<file path="src/rtl/prm_pkg.sv">
// ----------------------------------------------------------------------------
// prm_pkg
// Shared definitions for the edge-scan controller slice.
//   CFG_W    : width of the obstacle/config vector driven to the check bank
//   WORD_W   : width of one bitmap word written to RAM
//   BIT_W    : bit-position width inside one bitmap word
//   prm_state_e : scan controller FSM states
// ----------------------------------------------------------------------------
package prm_pkg;

    localparam int unsigned CFG_W  = 15;
    localparam int unsigned WORD_W = 32;
    localparam int unsigned BIT_W  = 5;

    typedef enum logic [1:0] {
        IDLE   = 2'd0,
        SCAN   = 2'd1,
        DRAIN  = 2'd2,
        FINISH = 2'd3
    } prm_state_e;

endpackage

</file>
<file path="src/rtl/prm_mask_packer.sv">
// ----------------------------------------------------------------------------
// prm_mask_packer
// Packs one mask bit per accepted sample into a 32-bit word and hands each
// completed word to a valid/ready holding register.
// Ports:
//   clk, rst_n    : clock, asynchronous active-low reset
//   i_clear       : clears the partial word (start of a new scan)
//   i_req         : a sample is requested this cycle
//   i_flush       : drops any word waiting in the holding register
//   i_bit         : mask bit to store
//   i_bit_idx     : bit position of i_bit inside the word
//   i_word_addr   : word address recorded when the word completes
//   i_wr_ready    : downstream accepts the held word
//   o_take        : the requested sample is accepted this cycle
//   o_stall       : the requested sample is held off this cycle
//   o_wr_valid/o_wr_addr/o_wr_data : holding register
// ----------------------------------------------------------------------------
module prm_mask_packer
    import prm_pkg::*;
#(
    parameter int unsigned ADDR_W = 5
) (
    input  logic              clk,
    input  logic              rst_n,
    input  logic              i_clear,
    input  logic              i_req,
    input  logic              i_flush,
    input  logic              i_bit,
    input  logic [BIT_W-1:0]  i_bit_idx,
    input  logic [ADDR_W-1:0] i_word_addr,
    input  logic              i_wr_ready,
    output logic              o_take,
    output logic              o_stall,
    output logic              o_wr_valid,
    output logic [ADDR_W-1:0] o_wr_addr,
    output logic [WORD_W-1:0] o_wr_data
);

    // Bit 31 is never stored: it goes straight into the holding register
    // together with the 31 bits gathered so far.
    logic [WORD_W-2:0] r_shift;
    logic              r_valid;
    logic [ADDR_W-1:0] r_addr;
    logic [WORD_W-1:0] r_data;

    logic w_last_bit;
    logic w_out_free;
    logic w_load;

    assign w_last_bit = (i_bit_idx == BIT_W'(WORD_W - 1));
    // Holding register can take a new word if empty or emptying this cycle.
    assign w_out_free = !r_valid || i_wr_ready;
    assign o_stall    = i_req && w_last_bit && !w_out_free;
    assign o_take     = i_req && !o_stall;
    assign w_load     = o_take && w_last_bit;

    always_ff @(posedge clk or negedge rst_n) begin
        if (!rst_n) begin
            r_shift <= '0;
        end else if (i_clear) begin
            r_shift <= '0;
        end else if (o_take && !w_last_bit) begin
            r_shift[i_bit_idx] <= i_bit;
        end
    end

    always_ff @(posedge clk or negedge rst_n) begin
        if (!rst_n) begin
            r_valid <= 1'b0;
            r_addr  <= '0;
            r_data  <= '0;
        end else if (i_flush) begin
            r_valid <= 1'b0;
        end else if (w_load) begin
            r_valid <= 1'b1;
            r_addr  <= i_word_addr;
            r_data  <= {i_bit, r_shift};
        end else if (r_valid && i_wr_ready) begin
            r_valid <= 1'b0;
        end
    end

    assign o_wr_valid = r_valid;
    assign o_wr_addr  = r_addr;
    assign o_wr_data  = r_data;

endmodule

</file>
<file path="src/rtl/prm_edge_scan_ctrl.sv">
// ----------------------------------------------------------------------------
// prm_edge_scan_ctrl
// Walks every edge-check unit once per scan, collects each unit's edge_mask
// into 32-bit bitmap words for RAM and counts masked edges.
// Ports:
//   clk, rst_n : clock, asynchronous active-low reset
//   start      : begins a scan (ignored unless idle)
//   abort      : cancels an active scan
//   obs_cfg    : obstacle/config vector, latched at start into chk_vec
//   chk_vec    : config vector driven to the check bank
//   chk_idx    : selected edge-check unit
//   chk_mask   : edge_mask of the selected unit (same cycle)
//   wr_valid/wr_ready/wr_addr/wr_data : bitmap word write port
//   busy       : scan in progress
//   done       : one-cycle pulse at normal completion
//   mask_cnt   : masked edges counted in the last scan
// ----------------------------------------------------------------------------
module prm_edge_scan_ctrl
    import prm_pkg::*;
#(
    parameter int unsigned NUM_EDGES = 1024,
    parameter int unsigned IDX_W     = 10
) (
    input  logic              clk,
    input  logic              rst_n,
    input  logic              start,
    input  logic              abort,
    input  logic [CFG_W-1:0]  obs_cfg,
    output logic [CFG_W-1:0]  chk_vec,
    output logic [IDX_W-1:0]  chk_idx,
    input  logic              chk_mask,
    output logic              wr_valid,
    input  logic              wr_ready,
    output logic [IDX_W-6:0]  wr_addr,
    output logic [WORD_W-1:0] wr_data,
    output logic              busy,
    output logic              done,
    output logic [IDX_W:0]    mask_cnt
);

    localparam logic [IDX_W-1:0] LAST_IDX = IDX_W'(NUM_EDGES - 1);

    prm_state_e r_state;
    prm_state_e w_state_nxt;

    logic [CFG_W-1:0] r_chk_vec;
    logic [IDX_W-1:0] r_chk_idx;
    logic [IDX_W:0]   r_mask_cnt;

    logic w_start_acc;
    logic w_scan_req;
    logic w_flush;
    logic w_take;
    logic w_stall;
    logic w_last_take;

    // ---------------- FSM: state register ----------------
    always_ff @(posedge clk or negedge rst_n) begin
        if (!rst_n) begin
            r_state <= IDLE;
        end else begin
            r_state <= w_state_nxt;
        end
    end

    assign w_last_take = w_take && (r_chk_idx == LAST_IDX);

    // ---------------- FSM: next state ----------------
    always_comb begin
        w_state_nxt = r_state;
        case (r_state)
            IDLE: begin
                if (start) w_state_nxt = SCAN;
            end
            SCAN: begin
                if (abort)            w_state_nxt = IDLE;
                else if (w_last_take) w_state_nxt = DRAIN;
            end
            DRAIN: begin
                if (abort)                      w_state_nxt = IDLE;
                else if (!wr_valid || wr_ready) w_state_nxt = FINISH;
            end
            FINISH: begin
                w_state_nxt = IDLE;
            end
            default: begin
                w_state_nxt = IDLE;
            end
        endcase
    end

    // ---------------- FSM: outputs ----------------
    always_comb begin
        w_start_acc = 1'b0;
        w_scan_req  = 1'b0;
        w_flush     = 1'b0;
        busy        = 1'b0;
        done        = 1'b0;
        case (r_state)
            IDLE: begin
                w_start_acc = start;
            end
            SCAN: begin
                // An aborted cycle samples nothing so mask_cnt keeps the
                // count of edges already scanned.
                w_scan_req = !abort;
                w_flush    = abort;
                busy       = 1'b1;
            end
            DRAIN: begin
                w_flush = abort;
                busy    = 1'b1;
            end
            FINISH: begin
                done = 1'b1;
            end
            default: begin
            end
        endcase
    end

    // ---------------- index, config and mask counter ----------------
    always_ff @(posedge clk or negedge rst_n) begin
        if (!rst_n) begin
            r_chk_vec  <= '0;
            r_chk_idx  <= '0;
            r_mask_cnt <= '0;
        end else if (w_start_acc) begin
            r_chk_vec  <= obs_cfg;
            r_chk_idx  <= '0;
            r_mask_cnt <= '0;
        end else if (w_take) begin
            r_mask_cnt <= r_mask_cnt + (IDX_W+1)'(chk_mask);
            // Index parks on the last edge instead of wrapping.
            if (r_chk_idx != LAST_IDX) begin
                r_chk_idx <= r_chk_idx + 1'b1;
            end
        end
    end

    prm_mask_packer #(
        .ADDR_W (IDX_W - 5)
    ) u_packer (
        .clk         (clk),
        .rst_n       (rst_n),
        .i_clear     (w_start_acc),
        .i_req       (w_scan_req),
        .i_flush     (w_flush),
        .i_bit       (chk_mask),
        .i_bit_idx   (r_chk_idx[BIT_W-1:0]),
        .i_word_addr (r_chk_idx[IDX_W-1:BIT_W]),
        .i_wr_ready  (wr_ready),
        .o_take      (w_take),
        .o_stall     (w_stall),
        .o_wr_valid  (wr_valid),
        .o_wr_addr   (wr_addr),
        .o_wr_data   (wr_data)
    );

    assign chk_vec  = r_chk_vec;
    assign chk_idx  = r_chk_idx;
    assign mask_cnt = r_mask_cnt;

    logic w_unused;
    assign w_unused = w_stall;

endmodule
</file>
<file path="config.mk">
export PLATFORM = asap7
export DESIGN_NAME = prm_edge_scan_ctrl
export DESIGN_NICKNAME = d
export VERILOG_FILES = /design/src/rtl/prm_pkg.sv /design/src/rtl/prm_mask_packer.sv /design/src/rtl/prm_edge_scan_ctrl.sv
export SDC_FILE = /design/constraint.sdc
export NUM_CORES = 1
export LEC_CHECK = 0
export BUFFER_PORTS_ARGS = -buffer_cell BUFx4_ASAP7_75t_R
export CAP_MARGIN = 5
export CORE_AREA = 1 1 11.4 16.8
export CORNER = BC
export CTS_CLUSTER_SIZE = 14
export DETAILED_ROUTE_END_ITERATION = 10
export DIE_AREA = 0 0 12.4 17.8
export HOLD_SLACK_MARGIN = 15.0
export MAX_ROUTING_LAYER = M5
export PLACE_DENSITY_LB_ADDON = 0.2
export REMOVE_ABC_BUFFERS = 1
export SYNTH_ARGS = -nofsm -noshare
export SYNTH_HDL_FRONTEND = slang
export SYNTH_SLANG_ARGS = --single-unit
</file>
<file path="constraint.sdc">
# times in ps, capacitances in fF
create_clock -name clk -period 290 [get_ports clk]
set_clock_uncertainty 20 [all_clocks]
set_input_delay 14.5 -clock clk [delete_from_list [all_inputs] [get_ports clk]]
set_output_delay 14.5 -clock clk [all_outputs]
set_load 5 [all_outputs]
</file>
==> results.md, run 1 <==
- Wire length per cell after detailed routing: approximately 1.7 um
- Die footprint: 221 um^2
- Worst reg-to-reg path cell count: 5
- Worst vdd ir: between 3000 and 4000 uV
- Sequential cell area fraction in the yosys report: 0.522
- Chip width: 12.4 um
- Fraction of the mapped netlist area in compound gates: 0.167
- Post-synthesis xor/xnor area fraction: 0.0167
- Final standard cell count with taps included and fillers excluded: 928
- Routed wl M3: 875 um
- DP Cell Count: between 800 and 900
- Final Max Tran Viols: 0
- Combinational family with the most area after synthesis: simple AND/OR/NAND/NOR gates
- Seq cells post-synth: roughly 110
- Cell row count: 58
- Detail Route Antenna Nets: 0
- Worst slew pin tran: about 200 ps
- Adder-cell share of the synthesized area: 0
- Number of inserted diodes: 0
- Bufs on Longest Clock Path: 2
- Largest net degree at the start of global routing: 60
- Highest Clock Rate: 3880 MHz
- Fraction of the cycle the final worst path needs: 0.890
- Hold path depth: 7
- End point of the critical path: u_packer.o_wr_data[21]$_DFFE_PN0P_
- Wire length after detailed routing: around 1.6 mm
- Via count: between 5,000 and 6,000
- TritonCTS clock tree: built
- P_leak: 0.0576 uW
- Via density per instance: approximately 6
- First DRT Iteration DRCs: 125
- Final weighted congestion in routability-driven placement: slightly below 0.6
- Post-Syn Area: 77.7 um^2
- Buffers added on ports: 96
- Setup crit start kind: flop
- Final-stage net count: 829
- Post-CTS setup repair buffer count: 0
- Clock transition at the registers of the reported paths: between 20 and 25 ps
- Most frequent cells in the layout: DFFASRHQNx1_ASAP7_75t_R, TIEHIx1_ASAP7_75t_R, BUFx4_ASAP7_75t_R
- Total I/O pin count: 97
- Starting utilization of the core area: 0.478
- Floorplan die height: 17.8 um
- Post-synthesis to final-layout area growth: 30.8%
- WP data required: between 300 and 400 ps
- H-tree level count: 3
- Util after Layout: 0.626
- Core Footprint: 162 um^2
- Relative max-transition margin: 0.364
- Crit path launch: chk_idx[3]$_DFFE_PN0P_
- Share of final-layout standard cells stronger than drive strength 1: 0.398
- HPWL Detailed: 1.12 mm
- Number of max-cap violations: 0
- Count of cells resized by post-cts repair: 0
- Cell variety after synth: 32
- Setup repair after global routing missed its margin: no
- Cts bufs inserted: 9
- Wire length of the first global-routing pass: 2.61 mm
- Type of the tightest min-delay check: in2reg
- Number of setup violations in the final report: 0
- Grt total ovfl: 0
- Min Tclk post-route: 258 ps
- Via count of the first global-routing pass: ~5,400
- Type of the worst setup path: reg2reg
- Clock insertion delay at the later pin of the skew report: 51 ps
- Startpoint of the most critical register-to-register path: chk_idx[3]$_DFFE_PN0P_
- End of the worst register-to-register path: u_packer.o_wr_data[21]$_DFFE_PN0P_
- Number of design rule violations left after detail routing: 0
- Critical path capture point type: flop
- Worst-path maximum fanout: 21
- First-pass detailed-route iteration total: 4
- Number of clock sinks seen by CTS: around 110
- Number of warning messages in the yosys log: 1
- Cell Pwr Density: ~10,000 nW/um^2
- Overall global routing resource usage: 0.118
- Synthesized-area fraction occupied by and/or/nand/nor cells: 0.205
- Final hold violations: 0
- Avg Synthesized Cell Area: between 0.1 and 0.15 um^2
- Data arrival at the endpoint of the critical path: 275 ps
- Instance count of the mapped netlist: 530
- Result of the run: finished clean
- M2 Routed Length: roughly 540 um
- Routed length on M4: 109 um
- Slack of the worst reg-to-reg path: 32 ps
- Clock root buffer: BUFx4_ASAP7_75t_R
==> Yosys cell counts (all sizes together) <==
library cell,count,share of area
INV,85,0.048
OA21,26,0.034
BUF,35,0.040
OR3,33,0.040
AND3,37,0.042
AND5,1,0.0015
TIEHI,1,0.00056
XNOR2,7,0.015
DFFASRHQN,107,0.52
OA211,10,0.015
AOI21,43,0.065
AO22,1,0.0019
OR5,6,0.0090
OR4,5,0.0068
OR2,10,0.012
AND4,1,0.0013
XOR2,1,0.0021
AND2,48,0.054
NAND2,24,0.027
OAI21,18,0.027
NOR2,9,0.012
AO21,22,0.025
==> state kept, by name, summed over array words and instances (netlist names) <==
name and flops:
chk_idx 10, chk_vec 15, mask_cnt 11, r_state 2
u_packer.o_wr_addr 5, u_packer.o_wr_data 32, u_packer.o_wr_valid 1, u_packer.r_shift 31
==> final cells by class <==
class / instances / area [um^2]
repair buffers: 196 / 17.6
fillers: 901 / 60.7
inverters: 85 / 3.73
multi-input cells: 302 / 30.2
well taps: 116 / 3.38
tie cells: 107 / 4.68
clock buffers: 11 / 1.17
flip-flops and latches: 107 / 40.6
clock inverters: 4 / 0.321
==> critical path, cell delays in order (launching register included) <==
cell	delay, ps
DFFASRHQNx1_ASAP7_75t_R	46
OR5x1_ASAP7_75t_R	60
OR3x2_ASAP7_75t_R	54
BUFx6f_ASAP7_75t_R	29
AND2x2_ASAP7_75t_R	19
AOI21x1_ASAP7_75t_R	9
==> stage by stage <==
| step | area [um^2] | total power (uW) | hold slack [ps] | setup TNS, ps | worst slack [ps] |
|---|---|---|---|---|---|
| 2_1_floorplan | 79.2 | 642 | -22.4 | -7.70 | -3.85 |
| 3_3_place_gp | 94.0 | 744 | 16.1 | 0 | 38.2 |
| 3_5_place_dp | 94.0 | 745 | 15.4 | 0 | 33.8 |
| 4_1_cts | 102 | 1060 | 15.8 | 0 | 30.1 |
| 5_1_grt | 102 | 1090 | 16.2 | 0 | 27.2 |
| 6_report | 102 | 1060 | 16.8 | 0 | 31.9 |
==> power breakdown <==
group	internal, uW	leakage, uW	switching [uW]
registers	434	0.0120	18.6
clock network	103	0.00111	181
logic	142	0.0445	180
total	679	0.0576	379
==> cell families (layout without fill, tap and decap cells) <==
| group | count (synthesis) | in the layout |
|---|---|---|
| AND/OR/NAND/NOR | 174 | 174 |
| AO/OA/AOI/OAI | 120 | 120 |
| buffers and inverters | 120 | 296 |
| flip-flops | 107 | 107 |
| XOR/XNOR | 8 | 8 |
| other | 1 | 107 |
==> per-layer routing <==
| layer | GRT usage | share of wire | vias up |
|---|---|---|---|
| M5 | 0.0234 | 0.029 | 0 |
| M1 | - | - | 2153 |
| M3 | 0.201 | 0.56 | 268 |
| M6 | - | 0 | 0 |
| M2 | 0.189 | 0.34 | 3078 |
| M4 | 0.0250 | 0.070 | 58 |
| M7 | - | 0 | - |
==> worst min-delay path by stage <==
| stage | start | to | slack, ps |
|---|---|---|---|
| detailed placement | rst_n | u_packer.o_wr_data[0]$_DFFE_PN0P_ | 15 |
| CTS | chk_mask | u_packer.r_shift[20]$_DFFE_PN0P_ | 16 |
| global placement | rst_n | u_packer.o_wr_data[0]$_DFFE_PN0P_ | 16 |
| floorplan | rst_n | chk_idx[0]$_DFFE_PN0P_ | -22 |
| finish | chk_mask | u_packer.r_shift[20]$_DFFE_PN0P_ | 17 |
| global route | chk_mask | u_packer.r_shift[20]$_DFFE_PN0P_ | 16 |
==> repair_timing <==
item,in CTS,in global routing
hold buffers,84,0
endpoints found under the setup margin,0,0
hold endpoints to repair,158,0
Note: power is estimated with default switching activity, not from simulation.
==> run 2, diff against run 1 <==
--- a/config.mk
+++ b/config.mk
@@ -9,6 +9,7 @@
 export CAP_MARGIN = 5
 export CORE_AREA = 1 1 11.4 16.8
 export CORNER = BC
+export CTS_BUF_LIST = BUFx8_ASAP7_75t_R
 export CTS_CLUSTER_SIZE = 14
 export DETAILED_ROUTE_END_ITERATION = 10
 export DIE_AREA = 0 0 12.4 17.8
@@ -16,6 +17,7 @@
 export MAX_ROUTING_LAYER = M5
 export PLACE_DENSITY_LB_ADDON = 0.2
 export REMOVE_ABC_BUFFERS = 1
+export SETUP_SLACK_MARGIN = 2.0
 export SYNTH_ARGS = -nofsm -noshare
 export SYNTH_HDL_FRONTEND = slang
 export SYNTH_SLANG_ARGS = --single-unit
==> run 2 against run 1 <==
Sequential share of layout area is 0.30 points higher. Die area stayed put. First-iteration DRC count is 13% higher. Count of clock-buffer cells in the layout is 1 lower. Utilization is 0.47 points lower. Maximum frequency is 0.26% lower. Clock power is 24% higher. Final cell count is 2.0% lower. Total power is 4.6% higher. Non-clock buffer count is 19 lower. Design area is 0.75% lower. Largest cell class unchanged. Highest routed layer unchanged.
==> results.md, run 2 (synthesis results as in run 1) <==
- Result of the run: finished clean
- Relative max-transition margin: 0.341
- Wire length after detailed routing: between 1.5 and 2 mm
- Worst reg-to-reg path cell count: 4
- Final hold violations: 0
- Starting utilization of the core area: 0.478
- Slack of the worst reg-to-reg path: ~31 ps
- Number of clock sinks seen by CTS: approximately 110
- Worst vdd ir: between 3000 and 4000 uV
- Final-stage net count: 810
- Hold_buf cts: 65
- Die footprint: approximately 220 um^2
- Setup Total Neg Slack: 0 ps
- Number of setup violations in the final report: 0
- Total I/O pin count: 97
- Grt total ovfl: 0
- Wire length of the first global-routing pass: 2.55 mm
- Setup repair after global routing missed its margin: no
- Via density per instance: between 6 and 7
- Critical path capture point type: flop
- Startpoint of the most critical register-to-register path: r_state[0]$_DFFE_PN0P_
- Largest net degree at the start of global routing: 60
- H-tree level count: 3
- Most frequent cells in the layout: DFFASRHQNx1_ASAP7_75t_R, TIEHIx1_ASAP7_75t_R, BUFx4_ASAP7_75t_R
- Clock transition at the registers of the reported paths: ~16 ps
- Worst Hold End: chk_vec[2]$_DFFE_PN0P_
- End of the worst register-to-register path: mask_cnt[9]$_DFFE_PN0P_
- Share of final-layout standard cells stronger than drive strength 1: 0.382
- Detail Route Antenna Nets: 0
- Worst slew pin tran: around 210 ps
- Final weighted congestion in routability-driven placement: 0.581
- P_leak: 0.0574 uW
- Type of the worst setup path: reg2reg
- Overall global routing resource usage: 0.115
- Count of cells resized by post-cts repair: 0
- Min Tclk post-route: between 200 and 300 ps
- Final Max Tran Viols: 0
- Setup slack after placement: 33.8 ps
- Cell row count: 58
- Number of design rule violations left after detail routing: 0
- Combined area of the multi-input logic cells: roughly 30 um^2
- Util after Layout: 0.621
- Number of max-cap violations: 0
- Hold path depth: 6
- HPWL Detailed: between 1 and 1.5 mm
- TritonCTS clock tree: built
- Chip width: around 12 um
- Core Footprint: 162 um^2
- Buffers added on ports: 96
- Cell Pwr Density: 11,000 nW/um^2
- Clock insertion delay at the later pin of the skew report: ~43 ps
- Flip-flop count of the largest register after layout: 32
- Bufs on Longest Clock Path: 2
- Wire length per cell after detailed routing: roughly 1.7 um
- Type of the tightest min-delay check: in2reg
- Highest Clock Rate: 3870 MHz
- Area used by sequential logic in the layout: 40.6 um^2
- Fillers: between 900 and 1,000
- First-pass detailed-route iteration total: 3
- Cts bufs inserted: 9
- Worst Hold Launch: obs_cfg[2]
- Final worst setup slack: about 31 ps
- Floorplan die height: ~18 um
- Worst-path maximum fanout: between 40 and 50
- Post-synthesis to final-layout area growth: 29.9%
- Fraction of the cycle the final worst path needs: 0.892
- First DRT Iteration DRCs: 141
- Number of inserted diodes: 0
- Data arrival at the endpoint of the critical path: roughly 280 ps
- Via count of the first global-routing pass: 5,315
- Setup crit start kind: flop
- Post-CTS setup repair buffer count: 0
- WP data required: 309 ps
- Clock root buffer: BUFx8_ASAP7_75t_R
- Via count: 5,479
## run 2: layout make-up
type	count	share of cell area
inverters	85	0.0370
flip-flops and latches	107	0.402
repair buffers	177	0.160
clock buffers	10	0.0173
clock inverters	5	0.00361
well taps	116	0.0335
multi-input cells	302	0.300
tie cells	107	0.0464
## run 2: worst max-delay path by stage
stage,start,to,cells past startpoint
after floorplan,r_state[0]$_DFFE_PN0P_,u_packer.r_shift[28]$_DFFE_PN0P_,4
after global placement,chk_idx[4]$_DFFE_PN0P_,u_packer.o_wr_addr[2]$_DFFE_PN0P_,5
after detailed placement,chk_idx[3]$_DFFE_PN0P_,u_packer.o_wr_addr[0]$_DFFE_PN0P_,5
after CTS,chk_idx[3]$_DFFE_PN0P_,u_packer.o_wr_valid$_DFFE_PN0P_,5
after global routing,chk_idx[3]$_DFFE_PN0P_,u_packer.o_wr_data[21]$_DFFE_PN0P_,5
final,r_state[0]$_DFFE_PN0P_,mask_cnt[9]$_DFFE_PN0P_,4
## run 2: through the flow
step | instance area [um^2] | std cells | power, uW | hold slack [ps]
detailed placement | 94.0 | 829 | 745 | 15.4
floorplan | 79.2 | 601 | 642 | -22.4
global placement | 94.0 | 829 | 744 | 16.1
CTS | 101 | 909 | 1110 | 16.0
global route | 101 | 909 | 1140 | 15.9
finish | 101 | 909 | 1110 | 16.7
## run 2: per-layer routing
metal	wire length, um	global-route usage	vias to the layer above
M1	-	-	2115
M2	529	0.186	3053
M3	853	0.195	251
M4	105	0.0228	60
M5	46	0.0231	0
M6	0	-	0
M7	0	-	-
## run 2: report_power, final
part           switching [uW]  internal [uW]
Combinational             174            127
Sequential               18.4            437
Clock                     186            165
## run 2: critical path, cell delays in order, from the launching register on
cell and delay, ps:
DFFASRHQNx1_ASAP7_75t_R 62, INVx1_ASAP7_75t_R 20, OR3x1_ASAP7_75t_R 47, BUFx6f_ASAP7_75t_R 28, OA211x2_ASAP7_75t_R 51
==> run 3, diff against run 2 <==
--- a/config.mk
+++ b/config.mk
@@ -7,12 +7,12 @@
 export LEC_CHECK = 0
 export BUFFER_PORTS_ARGS = -buffer_cell BUFx4_ASAP7_75t_R
 export CAP_MARGIN = 5
-export CORE_AREA = 1 1 11.4 16.8
+export CORE_AREA = 1 1 11.3 16.6
 export CORNER = BC
 export CTS_BUF_LIST = BUFx8_ASAP7_75t_R
 export CTS_CLUSTER_SIZE = 14
 export DETAILED_ROUTE_END_ITERATION = 10
-export DIE_AREA = 0 0 12.4 17.8
+export DIE_AREA = 0 0 12.3 17.6
 export HOLD_SLACK_MARGIN = 15.0
 export MAX_ROUTING_LAYER = M5
 export PLACE_DENSITY_LB_ADDON = 0.2
@@ -20,4 +20,6 @@
 export SETUP_SLACK_MARGIN = 2.0
 export SYNTH_ARGS = -nofsm -noshare
 export SYNTH_HDL_FRONTEND = slang
+export SYNTH_HIERARCHICAL = 1
+export SYNTH_MINIMUM_KEEP_SIZE = 0
 export SYNTH_SLANG_ARGS = --single-unit
==> run 3 against run 2 <==
Routed wire length is 0.65% higher. Clock power is 8.3% higher. Utilization is 1.8 points higher. Critical path depth is 6 higher. Critical endpoint is now mask_cnt[8]$_DFFE_PN0P_. Largest cell class unchanged. Largest power group unchanged.
==> results.md, run 3 <==
- Cell with the most instances after synthesis: DFFASRHQNx1_ASAP7_75t_R
- Hold path depth: 6
- Clock root buffer: BUFx8_ASAP7_75t_R
- WP data required: about 300 ps
- Grt total ovfl: 0
- Type of the worst setup path: reg2reg
- Setup repair after global routing missed its margin: no
- Cell variety after synth: 34
- P_leak: 0.0534 uW
- Fraction of the cycle the final worst path needs: 0.933
- H-tree level count: 3
- TritonCTS clock tree: built
- Worst Hold Launch: obs_cfg[9]
- HPWL Detailed: roughly 1.0 mm
- Starting utilization of the core area: 0.484
- Final hold violations: 0
- Floorplan die height: approximately 18 um
- Total I/O pin count: 97
- Synthesized-area fraction occupied by and/or/nand/nor cells: 0.211
- Cell Pwr Density: 10,500 nW/um^2
- Setup crit start kind: flop
- Adder-cell share of the synthesized area: 0
- Via count: 5,669
- Cts bufs inserted: 9
- Flip-flop count of the largest register after layout: 32
- Number of clock sinks seen by CTS: 107
- Combinational family with the most area after synthesis: simple AND/OR/NAND/NOR gates
- Critical path capture point type: flop
- Share of final-layout standard cells stronger than drive strength 1: 0.356
- Min Tclk post-route: 271 ps
- End of the worst register-to-register path: mask_cnt[8]$_DFFE_PN0P_
- Post-synthesis to final-layout area growth: 32.1%
- Util after Layout: 0.640
- Final Max Tran Viols: 0
- Area share of the largest cell type after synthesis: 0.531
- Worst reg-to-reg path cell count: 10
- Primary flip-flop cell chosen by synthesis mapping: DFFASRHQNx1_ASAP7_75t_R
- Wire length after detailed routing: around 1.5 mm
- Number of setup violations in the final report: 0
- Number of design rule violations left after detail routing: 0
- Most common library cells after synthesis: DFFASRHQNx1_ASAP7_75t_R, INVx1_ASAP7_75t_R, NAND2x1_ASAP7_75t_R
- Startpoint of the most critical register-to-register path: r_state[0]$_DFFE_PN0P_
- Worst Hold End: chk_vec[9]$_DFFE_PN0P_
- Wire length per cell after detailed routing: between 1.5 and 2 um
- Cell row count: 57
- First-pass detailed-route iteration total: 4
- Worst-path maximum fanout: 11
- Overall global routing resource usage: 0.116
- Highest Clock Rate: about 3700 MHz
- Bufs on Longest Clock Path: 2
- Number of inserted diodes: 0
- Instance count of the mapped netlist: approximately 530
- Via density per instance: roughly 6
- Count of cells resized by post-cts repair: 0
- Worst slew pin tran: between 150 and 200 ps
- Wire length of the first global-routing pass: between 2 and 3 mm
- Final Hold Slack: ~17 ps
- Seq cells post-synth: about 110
- Avg Synthesized Cell Area: 0.144 um^2
- Type of the tightest min-delay check: in2reg
- Largest net degree at the start of global routing: 55
- Fraction of the mapped netlist area in compound gates: 0.166
- Synth area leaders: DFFASRHQNx1_ASAP7_75t_R, OAI21x1_ASAP7_75t_R, INVx1_ASAP7_75t_R
- Detail Route Antenna Nets: 0
- Core Footprint: about 160 um^2
- Post-Syn Area: ~76 um^2
- Final worst setup slack: 19.5 ps
- Final-stage net count: around 830
- Biggest area consumer among synthesized cells: DFFASRHQNx1_ASAP7_75t_R
- Post-synthesis xor/xnor area fraction: 0.00420
- Via count of the first global-routing pass: around 5,400
- Worst vdd ir: ~3800 uV
- Most frequent cells in the layout: DFFASRHQNx1_ASAP7_75t_R, TIEHIx1_ASAP7_75t_R, BUFx4_ASAP7_75t_R
- Sequential cell area fraction in the yosys report: 0.531
- Clock insertion delay at the later pin of the skew report: ~42 ps
- Fraction of registers with async set or reset after synthesis: 1.00
- Slack of the worst reg-to-reg path: roughly 19 ps
- Relative max-transition margin: 0.393
- Chip width: about 12 um
- Clock transition at the registers of the reported paths: approximately 14 ps
- First DRT Iteration DRCs: ~170
- Buffers added on ports: 96
- Die footprint: roughly 220 um^2
- Number of warning messages in the yosys log: 33
- Final weighted congestion in routability-driven placement: approximately 0.6
- Result of the run: finished clean
- Setup Total Neg Slack: 0 ps
- Number of max-cap violations: 0
- Setup slack after placement: 23.5 ps
- Data arrival at the endpoint of the critical path: between 200 and 300 ps
## run 3: cell count changes after synthesis, sizes merged, moves of 6 or more
cell   previous run  this run
AND2             48        18
XNOR2             7         1
OAI21            18        38
NAND2            24        43
AOI21            43         5
OA21             26        35
AND3             37        43
OR3              33        43
## run 3: layer usage
metal / routed length, um / global-route usage / vias up
M6: 0 / - / 0
M3: 809 / 0.189 / 314
M7: 0 / - / -
M2: 552 / 0.189 / 3153
M5: 41 / 0.0245 / 0
M4: 141 / 0.0313 / 43
M1: - / - / 2159
## run 3: power by group
part	total, uW	switching (uW)	internal, uW	leakage (uW)
combinational	284	161	123	0.0403
sequential	397	18.2	379	0.0111
clock	380	187	193	0.00201
## run 3: final cells by class
| cell class | count | area [um^2] |
|---|---|---|
| Sequential cell | 107 | 40.6 |
| Inverter | 90 | 3.97 |
| Tap cell | 114 | 3.32 |
| Clock inverter | 4 | 0.277 |
| Clock buffer | 12 | 2.10 |
| Timing Repair Buffer | 189 | 16.9 |
| Fill cell | 833 | 56.9 |
| Multi-Input combinational cell | 300 | 29.2 |
| Tie cell | 107 | 4.68 |
## run 3: worst max-delay path, cell delays in order, from the launching register on
cell	delay, ps
DFFASRHQNx1_ASAP7_75t_R	44
INVx1_ASAP7_75t_R	11
AND3x1_ASAP7_75t_R	15
AND3x1_ASAP7_75t_R	16
NAND2x1_ASAP7_75t_R	13
NOR2x1_ASAP7_75t_R	12
NOR2x1_ASAP7_75t_R	19
NAND2x1_ASAP7_75t_R	12
OR4x1_ASAP7_75t_R	53
OAI21x1_ASAP7_75t_R	18
OA211x2_ASAP7_75t_R	22
## run 3: worst max-delay path by stage
stage               cells past startpoint                                 to                   start  slack (ps)
floorplan                               4  u_packer/o_wr_data[0]$_DFFE_PN0P_  chk_idx[4]$_DFFE_PN0P_         -96
finish                                 10            mask_cnt[8]$_DFFE_PN0P_  r_state[0]$_DFFE_PN0P_          19
detailed placement                     10            mask_cnt[8]$_DFFE_PN0P_  r_state[0]$_DFFE_PN0P_          23
global route                           10            mask_cnt[8]$_DFFE_PN0P_  r_state[0]$_DFFE_PN0P_          12
global placement                       10            mask_cnt[9]$_DFFE_PN0P_  r_state[0]$_DFFE_PN0P_          29
CTS                                    10            mask_cnt[8]$_DFFE_PN0P_  r_state[0]$_DFFE_PN0P_          20
## run 3: cells by family (layout without fill, tap and decap cells)
kind of cell              count (synthesis)  in the layout
AOI/OAI and AO/OA                       118            118
other                                     2            107
xor gates and xnor gates                  2              2
DFF                                     107            107
buffers and inverters                   120            295
and+or+nand+nor                         180            180
## run 3: stage by stage
step                power [uW]  std cells  area (um^2)
floorplan                  559        604         78.4
global placement           650        829         92.9
detailed placement         653        829         92.9
CTS                       1060        923          101
global route              1090        923          101
finish                    1060        923          101
## run 3: timing repair
item,CTS,global route
hold buffers,78,0
endpoints found under the hold margin,159,0
setup buffers,0,0
